--- config.mk ---
export PLATFORM = asap7
export DESIGN_NAME = traffic_light_ctrl
export DESIGN_NICKNAME = d
export VERILOG_FILES = /design/src/rtl/traffic_pkg.sv /design/src/rtl/ped_req_latch.sv /design/src/rtl/traffic_light_ctrl.sv
export SDC_FILE = /design/constraint.sdc
export NUM_CORES = 1
export LEC_CHECK = 0
export ABC_AREA = 1
export BUFFER_PORTS_ARGS = -buffer_cell BUFx4_ASAP7_75t_R
export CORE_ASPECT_RATIO = 0.75
export CORE_MARGIN = 0.75
export CORE_UTILIZATION = 50
export CORNER = BC
export DETAILED_ROUTE_END_ITERATION = 10
export GPL_TIMING_DRIVEN = 0
export PLACE_DENSITY = 0.79
export REMOVE_ABC_BUFFERS = 1
export SYNTH_ARGS = -nofsm -noshare
export SYNTH_HDL_FRONTEND = slang
export SYNTH_SLANG_ARGS = --single-unit
--- constraint.sdc ---
# times in ps, capacitances in fF
create_clock -name clk_i -period 210 [get_ports clk_i]
set_input_delay 21 -clock clk_i [delete_from_list [all_inputs] [get_ports clk_i]]
set_output_delay 21 -clock clk_i [all_outputs]
set_load 10 [all_outputs]
--- src/rtl/traffic_pkg.sv ---
// Shared types for the traffic-light controller: phase states, lamp encodings
// and per-road lamp decode.
package traffic_pkg;

    typedef enum logic [2:0] {
        INIT,
        NS_G,
        NS_Y,
        RED_A,
        EW_G,
        EW_Y,
        RED_B,
        WALK
    } state_e;

    localparam logic [2:0] LAMP_R = 3'b100;
    localparam logic [2:0] LAMP_Y = 3'b010;
    localparam logic [2:0] LAMP_G = 3'b001;

    function automatic logic [2:0] ns_lamp(input state_e s);
        case (s)
            NS_G:    return LAMP_G;
            NS_Y:    return LAMP_Y;
            default: return LAMP_R;
        endcase
    endfunction

    function automatic logic [2:0] ew_lamp(input state_e s);
        case (s)
            EW_G:    return LAMP_G;
            EW_Y:    return LAMP_Y;
            default: return LAMP_R;
        endcase
    endfunction

endpackage

--- src/rtl/ped_req_latch.sv ---
// Pedestrian request holding flop: set by a button press, cleared when the
// WALK phase is entered. Clear wins over a same-cycle set.
module ped_req_latch (
    input  logic i_clk,
    input  logic i_rst_n,
    input  logic i_set,
    input  logic i_clr,
    output logic o_pending
);

    logic r_pending;

    always_ff @(posedge i_clk or negedge i_rst_n) begin
        if (!i_rst_n) begin
            r_pending <= 1'b0;
        end else if (i_clr) begin
            r_pending <= 1'b0;
        end else if (i_set) begin
            r_pending <= 1'b1;
        end
    end

    assign o_pending = r_pending;

endmodule

--- src/rtl/traffic_light_ctrl.sv ---
// Two-road traffic-light sequencer with optional pedestrian WALK phase; drives
// an external countdown timer and advances on its zero flag.
module traffic_light_ctrl
    import traffic_pkg::*;
#(
    parameter int unsigned TIMER_WIDTH = 16,
    parameter int unsigned GREEN_T     = 50000,
    parameter int unsigned YELLOW_T    = 10000,
    parameter int unsigned ALL_RED_T   = 2000,
    parameter int unsigned WALK_T      = 30000
) (
    input  logic                   clk_i,
    input  logic                   rst_ni,
    input  logic                   tmr_zero_i,
    output logic                   tmr_load_o,
    output logic [TIMER_WIDTH-1:0] tmr_data_o,
    input  logic                   ped_req_i,
    output logic                   ped_ack_o,
    output logic [2:0]             ns_o,
    output logic [2:0]             ew_o,
    output logic                   walk_o
);

    localparam longint unsigned MAX_T = longint'(1) << TIMER_WIDTH;
    localparam bit LENS_OK =
        (GREEN_T   >= 1) && (longint'(GREEN_T)   <= MAX_T) &&
        (YELLOW_T  >= 1) && (longint'(YELLOW_T)  <= MAX_T) &&
        (ALL_RED_T >= 1) && (longint'(ALL_RED_T) <= MAX_T) &&
        (WALK_T    >= 1) && (longint'(WALK_T)    <= MAX_T);

    if (!LENS_OK) begin : g_len_check
        $error("traffic_light_ctrl: phase length outside 1..2**TIMER_WIDTH");
    end

    state_e      r_state;
    state_e      w_next;
    logic        w_load;
    logic        w_pending;
    logic        w_enter_walk;
    int unsigned w_len;
    logic [2:0]  r_ns;
    logic [2:0]  r_ew;
    logic        r_walk;
    logic        r_ack;

    always_ff @(posedge clk_i or negedge rst_ni) begin
        if (!rst_ni) begin
            r_state <= INIT;
        end else begin
            r_state <= w_next;
        end
    end

    // A phase ends on the timer's zero cycle; the same cycle reloads the timer
    // with the next phase's length so every phase lasts exactly its parameter.
    always_comb begin
        w_load       = (r_state == INIT) || tmr_zero_i;
        w_next       = r_state;
        w_enter_walk = 1'b0;
        w_len        = ALL_RED_T;
        if (w_load) begin
            case (r_state)
                INIT:    w_next = RED_A;
                RED_A:   w_next = EW_G;
                EW_G:    w_next = EW_Y;
                EW_Y:    w_next = RED_B;
                RED_B:   w_next = w_pending ? WALK : NS_G;
                WALK:    w_next = NS_G;
                NS_G:    w_next = NS_Y;
                NS_Y:    w_next = RED_A;
                default: w_next = INIT;
            endcase
            w_enter_walk = (r_state == RED_B) && w_pending;
        end
        case (w_next)
            NS_G, EW_G: w_len = GREEN_T;
            NS_Y, EW_Y: w_len = YELLOW_T;
            WALK:       w_len = WALK_T;
            default:    w_len = ALL_RED_T;
        endcase
    end

    assign tmr_load_o = w_load;
    assign tmr_data_o = TIMER_WIDTH'(w_len - 32'd1);

    ped_req_latch u_ped_latch (
        .i_clk     (clk_i),
        .i_rst_n   (rst_ni),
        .i_set     (ped_req_i && (r_state != WALK)),
        .i_clr     (w_enter_walk),
        .o_pending (w_pending)
    );

    always_ff @(posedge clk_i or negedge rst_ni) begin
        if (!rst_ni) begin
            r_ns   <= LAMP_R;
            r_ew   <= LAMP_R;
            r_walk <= 1'b0;
            r_ack  <= 1'b0;
        end else begin
            r_ns   <= ns_lamp(w_next);
            r_ew   <= ew_lamp(w_next);
            r_walk <= (w_next == WALK);
            r_ack  <= w_enter_walk;
        end
    end

    assign ns_o      = r_ns;
    assign ew_o      = r_ew;
    assign walk_o    = r_walk;
    assign ped_ack_o = r_ack;

endmodule
# Word level (Yosys, flattened, before mapping)
# Index checks and enable logic that the tools add are counted.
# W data, S select, Z words.
dict set report word_totals {
  ff_bits 12
  in_bits 4
  output_inout_bits 25
  elab_cells 37
}
dict set report classes {
  add_sub_neg 1
  eq_ne 13
  muxes 9
  n_reduce_logical 8
}
# op n
set op_table {}
lappend op_table {{$pmux W16 S3} 1}
lappend op_table {{$eq A3 B3 Y1 const B} 7}
lappend op_table {{$pmux W3 S7} 1}
lappend op_table {{$sub A16 B1 Y16 const B} 1}
lappend op_table {{$pmux W3 S2} 2}
lappend op_table {{$eq A3 B2 Y1 const B} 3}
lappend op_table {{$eq A3 B1 Y1 const B} 2}
lappend op_table {{$mux W3} 2}
lappend op_table {{$reduce_or A2 Y1} 3}
lappend op_table {{$logic_not A3 Y1} 1}
lappend op_table {{$mux W1} 3}
lappend op_table {{$ne A3 B3 Y1 const B} 1}
lappend op_table {{$logic_and A1 B1 Y1} 2}
lappend op_table {{$reduce_bool A2 Y1} 1}
lappend op_table {{$logic_or A1 B1 Y1} 1}

# Longest topological paths before layout
# Gate-level depths: netlist (run 1).
dict set report logic_depth {
  word_depth 8
  ltp_mapped 9
  depth_no_buf 8
}

# Modules after synthesis
# A second synthesis (run 1) with hierarchy kept.
dict set report unflattened {
  hier_cells 85
  area_unflattened_um2 11.212
}
# mod n_inst cells_per_inst area_each_um2 seq_area_each_um2
set by_module_without_submodules {}
lappend by_module_without_submodules {traffic_light_ctrl 1 80 10.570 4.170}
lappend by_module_without_submodules {ped_req_latch 1 5 0.642 0.379}

# Worst setup path before layout (run 1)
# OpenSTA, ideal clock, no wires.
dict set report synth_timing {
  path_type {register to output}
  from {register r_state[2]}
  to {output tmr_data_o[12]}
  arrival_ps 229.5
  t_required_ps 189.0
  slack_ps -40.5
  stages_incl_launch_ff 9
  n_path_buf 2
  cell_sequence {DFFASRHQNx1 > INVx2 > OAI21x1 > BUFx6f > OAI21x1 > NAND2x2 > INVx2 > NOR2x1 > BUFx2}
}
dict set report synth_between {
  elab_cells_between_ends 21
}
# item line
set synth_rtl {}
lappend synth_rtl {{from (decl)} traffic_light_ctrl.sv:35} ;# state_e r_state;
lappend synth_rtl {{from (signal assigned)} traffic_light_ctrl.sv:50} ;# r_state <= w_next;
lappend synth_rtl {{$logic_not A3 Y1 (*)} traffic_light_ctrl.sv:57} ;# w_load = (r_state == INIT) || tmr_zero_i;
lappend synth_rtl {{$logic_or A1 B1 Y1 (*)} traffic_light_ctrl.sv:57}
lappend synth_rtl {{via tmr_load_o} traffic_light_ctrl.sv:15} ;# output logic tmr_load_o,
lappend synth_rtl {{$mux W3 (*)} traffic_light_ctrl.sv:61} ;# if (w_load) begin
lappend synth_rtl {{via w_next[1]} traffic_light_ctrl.sv:36} ;# state_e w_next;
lappend synth_rtl {{$eq A3 B2 Y1, or another cell as far along} traffic_light_ctrl.sv:75} ;# case (w_next)
lappend synth_rtl {{$reduce_or A2 Y1} traffic_light_ctrl.sv:75}
lappend synth_rtl {{$pmux W16 S3 (*)} traffic_light_ctrl.sv:75}
lappend synth_rtl {{$sub A16 B1 Y16 (*)} traffic_light_ctrl.sv:84} ;# assign tmr_data_o = TIMER_WIDTH'(w_len - 32'd1);
lappend synth_rtl {{to (decl)} traffic_light_ctrl.sv:16} ;# output logic [TIMER_WIDTH-1:0] tmr_data_o,
# The timed path passes the listed nets; every way through them passes the cells marked *.

# Worst setup path in the final report (run 1)
dict set report layout_timing {
  from {register r_state[0]}
  to {output tmr_data_o[10]}
}
dict set report layout_between {
  elab_chain_cells 8
  elab_cells_between_ends 21
}
# item line
set layout_lines {}
lappend layout_lines {{$eq A3 B2 Y1 / $logic_not A3 Y1 (equally long branches)} {traffic_light_ctrl.sv:62, traffic_light_ctrl.sv:57}}
lappend layout_lines {{$reduce_or A2 Y1 (no line)} n/a}
lappend layout_lines {{$pmux W3 S7} traffic_light_ctrl.sv:62} ;# case (r_state)
lappend layout_lines {{$mux W3 (*)} traffic_light_ctrl.sv:61}
lappend layout_lines {{$eq A3 B2 Y1, or another cell as far along} traffic_light_ctrl.sv:75}
lappend layout_lines {{$reduce_or A2 Y1} traffic_light_ctrl.sv:75}
lappend layout_lines {{$pmux W16 S3 (*)} traffic_light_ctrl.sv:75}
lappend layout_lines {{$sub A16 B1 Y16 (*)} traffic_light_ctrl.sv:84}
# Mark *: on every way between the ends. The rest lies on a longest branch, timed or not.

==> results_dict.tcl, run 1 <==
set metrics [dict create \
    placedInstanceArea_um2 13.9 \
    synth_warnings 1 \
    reg2reg_slack_ps 10 \
    cp-end-kind "primary output" \
    synth_comb_area_leader "simple AND/OR/NAND/NOR gates" \
    timing.rr.end "ns_o[2]$_DFF_PN1_" \
    finalWorstSetupSlack_ps -28.5 \
    clockRootBuffer "BUFx2" \
    fill_cells 85 \
    cts_sinks 12 \
    path_delay_family "buffers and inverters" \
    netSwitchingPower_uw 610 \
    syn_area_um2 11.2 \
    cp_common_cell "BUFx6f" \
    dr.first_iter.drc_count 9 \
    highest_layer "M5" \
    grt_setup_unrepaired "yes" \
    p_leak_nw 9.32 \
    path_depth 9 \
    seq_area_um2 4.55 \
    pwr-share-clk_pct 6.0 \
    slew_headroom_pct 85.9 \
    finalSetupViolCount 9 \
    ir_drop_v 0.0219 \
    post-route-period-util_pct 114 \
    area_growth_pct 52.5 \
    p_per_area_mw_per_mm2 67200 \
    syn_inst 85 \
    drt_wl_total_um 218 \
    outcome "complete, but fails checks" \
    die_y_um 5.59 \
    synthXorXnorAreaFrac_pct 1.44 \
    wl_per_cell_um 1.31 \
    slew_viol_final 0 \
    cts-buffers-inserted 3 \
    grt_max_degree 13 \
    arrival_ps 218 \
    finalHoldViolations 0 \
    hold_path.class "primary input to asynchronous set/reset pin" \
    dr_total_vias 838 \
    p_comb_share_pct 80.7 \
    cts.clk_slew.worst_paths_ps 16 \
    grt_overflow_total 0 \
    path_max_fanout 7 \
    skew_ps 1.81 \
    ioPinCount 29 \
    vias_per_cell 5.02 \
    drc 0 \
    grt_usage_pct 7.79 \
    n_antenna_cell 0 \
    std_cell_rows 14 \
    cpPeakStageDelay_ps 44 \
    cp.required_ps 189 \
    fmax_ghz 4.19 \
    core_area_um2 20.4 \
    grt_pass1_vias 856 \
    die_w_um 6.96 \
    wl_m2_um 78 \
    cts_buffer_depth 2 \
    worstPathCellList "BUFx6f, NAND2x2, OAI21x1, BUFx3, NAND3x1, AOI21x1, NOR2x1, INVx1, BUFx6f" \
    ys_seq_area_share_pct 40.7 \
    post_synth.cell_area_avg_um2 0.131 \
    cp-start-kind "flip-flop" \
    start_util_pct 54.7 \
    cellInternalPower_uw 535 \
    final.setup.tns_ps -213 \
    dr_wl_m3_um 100 \
    htree_levels 1 \
    ys_ff_latch 12 \
    worst-path-buf-inv 4 \
    multi_input_area_um2 4.68 \
    drv_cap 0 \
    clkLatencyLatePin_ps 30 \
    synth-simple-area-share_pct 25.6 \
    synth_fa_ha_area_share_pct 0 \
    worst_slew_pin_slew_ps 45.0 \
    globalplace.congestion 0.498 \
    min_period_ps 239 \
    wl_m4_um 29 \
    r2r_start "r_state[0]$_DFF_PN0_" \
    stdcell_area_um2 17.0 \
    crit_path_end "tmr_data_o[10]" \
    pre_cts_slack_ps -28.8 \
    worstSetupPathType "flip-flop to primary output" \
    synth_compound_area_share_pct 13.3 \
    drive_above_1_share_pct 47.5 \
    synth.distinct_cells 21 \
    port_buffers 21 \
    nNetsFinal 144 \
    firstDrtPassIters 2 \
    slowest_stage "DFFASRHQNx1" \
    setup.worst_path.start "r_state[0]$_DFF_PN0_" \
    reg2reg_depth 10 \
    hpwl_um 137 \
    power_frac_seq_pct 13.3 \
    final_util_pct 83.4 \
    switching_share_pct 53.2 \
    cts_tree "done" \
    ant_nets 0 \
    violations "negative setup slack" \
    die_area_um2 38.9 \
    grt_first_pass_wirelength_um 360 \
]
==> worst register-to-register path: cells and delay by family (launching register included) <==
family,cells,stage delay [ps]
simple gates,4,41
compound gates,2,42
buf+inv,4,59
flops,1,44
==> how the worst min path moves through the flow <==
stage               cells past startpoint                   end   start
floorplan                               0     ew_o[2]$_DFF_PN1_  rst_ni
global placement                        1     ew_o[2]$_DFF_PN1_  rst_ni
detailed placement                      1     ew_o[2]$_DFF_PN1_  rst_ni
CTS                                     2  r_state[1]$_DFF_PN0_  rst_ni
global route                            3  r_state[1]$_DFF_PN0_  rst_ni
finish                                  3  r_state[1]$_DFF_PN0_  rst_ni
==> cells in the final DEF, fill, tap and decap left out <==
master,count
OAI21x1,4
INVx1,13
BUFx6f,12
BUFx4f,1
BUFx3,17
NAND2x1,4
DFFASRHQNx1,12
NOR3x1,1
BUFx4,12
AND2x2,1
NOR2x1,11
INVx3,2
BUFx8,1
INVx2,4
NAND3x1,1
AOI21x1,5
AO21x1,1
AOI211x1,2
TIELOx1,2
NAND2x2,4
XOR2x2,1
TIEHIx1,17
BUFx2,5
INVx4,1
NOR2x2,5
==> cells by family after synthesis <==
| group | after synthesis |
|---|---|
| buffers and inverters | 31 |
| and+or+nand+nor | 27 |
| AOI/OAI and AO/OA | 12 |
| DFF | 12 |
| other | 2 |
| xor gates and xnor gates | 1 |
==> per-stage QoR <==
step	power, mW	cells	hold WS, ps
2_1_floorplan	0.706	91	-4.79
3_3_place_gp	0.860	140	28.9
3_5_place_dp	0.864	140	29.3
4_1_cts	1.13	164	0.0673
5_1_grt	1.18	167	10.9
6_report	1.14	167	12.3
==> power by group through the flow <==
| stage | clock, mW | combinational [mW] | sequential, mW |
|---|---|---|---|
| after floorplan | 0 | 0.527 | 0.179 |
| after global placement | 0 | 0.677 | 0.182 |
| after detailed placement | 0 | 0.681 | 0.183 |
| after CTS | 0.0711 | 0.911 | 0.151 |
| after global routing | 0.0735 | 0.953 | 0.154 |
| final | 0.0688 | 0.924 | 0.152 |
==> what timing repair did <==
action                                  4_1_cts  5_1_grt
gates cloned                                  0        0
hold endpoints to repair                     12        4
resized for setup                            24        3
hold buffers                                  1        1
endpoints found under the setup margin        9       13
pin swaps                                    11        7
setup buffers                                19        5
==> synth_stat cells, drive strengths merged <==
cell       count  area, um^2
AO21           1      0.0875
TIELO          1      0.0437
NOR3           1       0.160
XOR2           1       0.160
TIEHI          1      0.0437
NAND3          1       0.160
AND2           1      0.0875
DFFASRHQN     12        4.55
OAI21          4       0.467
NAND2          8       0.875
AOI211         2       0.350
BUF           11        1.02
NOR2          16        1.57
INV           20        1.01
AOI21          5       0.583
==> layer usage <==
| layer | track usage, % | vias to the layer above |
|---|---|---|
| M3 | 14.3 | 61 |
| M5 | 4.01 | 0 |
| M6 | 0 | 0 |
| M4 | 4.46 | 14 |
| M1 | - | 326 |
| M2 | 15.7 | 437 |
| M7 | 0 | - |
==> flip-flops by register name, summed over array words and instances (netlist names) <==
| signal | flops |
|---|---|
| ew_o | 3 |
| walk_o | 1 |
| r_state | 3 |
| u_ped_latch.o_pending | 1 |
| ns_o | 3 |
| ped_ack_o | 1 |
==> cell type report <==
type | count | area share (%)
repair buffers | 44 | 27.7
multi-input cells | 40 | 27.5
flip-flops and latches | 12 | 26.7
inverters | 20 | 6.08
tie cells | 19 | 4.88
well taps | 28 | 4.79
clock buffers | 4 | 2.31
(Power assumes the default switching activity.)
==> inputs of run 2 (changes only) <==
CORE_UTILIZATION = 52   (was 50)
CTS_BUF_LIST = BUFx4_ASAP7_75t_R BUFx8_ASAP7_75t_R   (was unset)
GPL_ROUTABILITY_DRIVEN = 0   (was unset)
PLACE_DENSITY = 0.82   (was 0.79)
SYNTH_HIERARCHICAL = 1   (was unset)
SYNTH_MINIMUM_KEEP_SIZE = 0   (was unset)
==> results_dict.tcl, run 2 <==
set metrics [dict create \
    outcome "complete, but fails checks" \
    violations "negative setup slack" \
    wl_m2_um 84 \
    synth.distinct_cells 21 \
    synth.top_cell.area_share_pct 40.6 \
    post-route-period-util_pct 119 \
    cp-start-kind "flip-flop" \
    grt_setup_unrepaired "yes" \
    firstDrtPassIters 2 \
    ioPinCount 29 \
    grt_overflow_total 0 \
    dr_total_vias 877 \
    grt_max_degree 11 \
    drive_above_1_share_pct 46.8 \
    ys_seq_area_share_pct 40.6 \
    path_max_fanout 5 \
    r2r_start "r_state[2]$_DFF_PN0_" \
    netlist_top_cells_area "DFFASRHQNx1, NOR2x1, INVx1" \
    ir_drop_v 0.0186 \
    synth_warnings 33 \
    wl_per_cell_um 1.50 \
    drt_wl_total_um 253 \
    grt_first_pass_wirelength_um 392 \
    slowest_stage "DFFASRHQNx1" \
    cts.clk_slew.worst_paths_ps 13 \
    worstSetupPathType "flip-flop to primary output" \
    layout_common_cells "BUFx3, TIEHIx1, INVx1, BUFx4" \
    p_per_area_mw_per_mm2 67000 \
    cp-end-kind "primary output" \
    core_area_um2 20.2 \
    vias_per_cell 5.19 \
    nNetsFinal 146 \
    grt_usage_pct 8.76 \
    hpwl_um 147 \
    hold_path.class "primary input to asynchronous set/reset pin" \
    cpPeakStageDelay_ps 51 \
    post_synth.cell_area_avg_um2 0.132 \
    reg2reg_slack_ps 9 \
    grt_pass1_vias 846 \
    synth_top_area_cell "DFFASRHQNx1" \
    skew_ps 1.82 \
    min_period_ps 250 \
    synth_most_common_cell "INVx1" \
    dr.first_iter.drc_count 17 \
    syn_inst 85 \
    std_cell_rows 14 \
    finalHoldViolations 0 \
    port_buffers 21 \
    wl_m4_um 30 \
    final_common_cell "BUFx3" \
    clkLatencyLatePin_ps 37 \
    die_y_um 5.52 \
    clockRootBuffer "BUFx4" \
    finalWorstSetupSlack_ps -40.2 \
    dr_wl_m3_um 125 \
    n_antenna_cell 0 \
    drc 0 \
    start_util_pct 55.5 \
    pre_cts_slack_ps -36.3 \
    worst-path-buf-inv 5 \
    synthFlopType "DFFASRHQNx1" \
    die_area_um2 37.9 \
    path_delay_family "buffers and inverters" \
    fmax_ghz 4.00 \
    synth_async_sr_flop_share_pct 100 \
    syn_area_um2 11.2 \
    worstPathCellList "BUFx6f, INVx8, OAI21x1, BUFx3, AOI21x1, AOI21x1, BUFx3, NOR3x1, BUFx6f" \
    cts_tree "done" \
    p_leak_nw 9.65 \
    synthTopCellsByCount "INVx1, DFFASRHQNx1, NOR2x1" \
    setup.worst_path.start "r_state[2]$_DFF_PN0_" \
    area_growth_pct 54.0 \
    die_w_um 6.86 \
    finalSetupViolCount 9 \
    worst_slew_pin_slew_ps 45.7 \
    slew_viol_final 0 \
    cp.required_ps 189 \
    ys_ff_latch 12 \
    cts_sinks 12 \
    ant_nets 0 \
    slew_headroom_pct 85.7 \
    htree_levels 1 \
    cts-buffers-inserted 3 \
    drv_cap 0 \
    cts_buffer_depth 2 \
    arrival_ps 229 \
    final_util_pct 85.4 \
]
## run 2: final timing paths
| check | endpoint | depth (start not counted) |
|---|---|---|
| setup / recovery | tmr_data_o[7] | 9 |
| max in group asynchronous | ped_ack_o$_DFF_PN0_ | 4 |
| hold reg to reg | u_ped_latch/o_pending$_DFFE_PN0P_ | 1 |
| setup reg to reg | ns_o[2]$_DFF_PN1_ | 9 |
| min in group clk_i | u_ped_latch/o_pending$_DFFE_PN0P_ | 4 |
| hold / removal | ns_o[2]$_DFF_PN1_ | 3 |
## run 2: through the flow
step	instances	hold WS (ps)	cell area, um^2	total power [mW]	TNS (ps)
floorplan	91	-4.79	11.0	0.715	-451
global route	169	2.23	17.3	1.19	-388
finish	169	3.74	17.3	1.16	-310
CTS	161	3.85	16.5	1.10	-271
detailed placement	140	29.0	14.0	0.876	-237
global placement	140	28.6	14.0	0.870	-222
## run 2: cells by family (layout without fill, tap and decap cells)
| kind of cell | count (synthesis) | in the layout | share of synthesized area [%] |
|---|---|---|---|
| buf+inv | 30 | 70 | 17.2 |
| simple gates | 26 | 26 | 24.7 |
| compound gates | 13 | 13 | 15.0 |
| flops | 12 | 12 | 40.6 |
| other cells | 3 | 19 | 1.17 |
| xor+xnor | 1 | 1 | 1.43 |
## run 2: cell type report
| type | instances | area, um^2 |
|---|---|---|
| clock buffers | 4 | 0.481 |
| tie cells | 19 | 0.831 |
| inverters | 20 | 1.08 |
| well taps | 28 | 0.816 |
| repair buffers | 46 | 4.90 |
| multi-input cells | 40 | 4.61 |
| flip-flops and latches | 12 | 4.55 |
| fillers | 79 | 2.95 |
## run 2: power breakdown
| group | internal [mW] | switching [mW] | leakage [nW] |
|---|---|---|---|
| sequential | 0.135 | 0.0206 | 1.38 |
| clock | 0.0553 | 0.0307 | 0.381 |
| combinational | 0.356 | 0.558 | 7.89 |
## run 2: layer usage
| layer | global-route usage [%] | part of all wire [%] | vias up |
|---|---|---|---|
| M7 | 0 | 0 | - |
| M5 | 5.16 | 5.1 | 0 |
| M2 | 16.1 | 33 | 465 |
| M3 | 17.5 | 49 | 63 |
| M6 | 0 | 0 | 0 |
| M1 | - | - | 332 |
| M4 | 4.51 | 12 | 17 |
## run 2: timing repair
item | CTS | global route
pin swaps | 8 | 8
resized for setup | 21 | 1
hold buffers | 3 | 0
setup buffers | 14 | 8
endpoints found under the hold margin | 12 | 0
setup endpoints to repair | 9 | 9
## run 2: worst register-to-register path, stage delays in order, from the launching register on
cell and delay, ps:
DFFASRHQNx1 52, BUFx6f 22, BUFx6f 14, OAI21x1 7, OAI21x1 11, AOI21x1 24, NOR2x2 19, BUFx3 17
BUFx3 14, NOR2x1 8
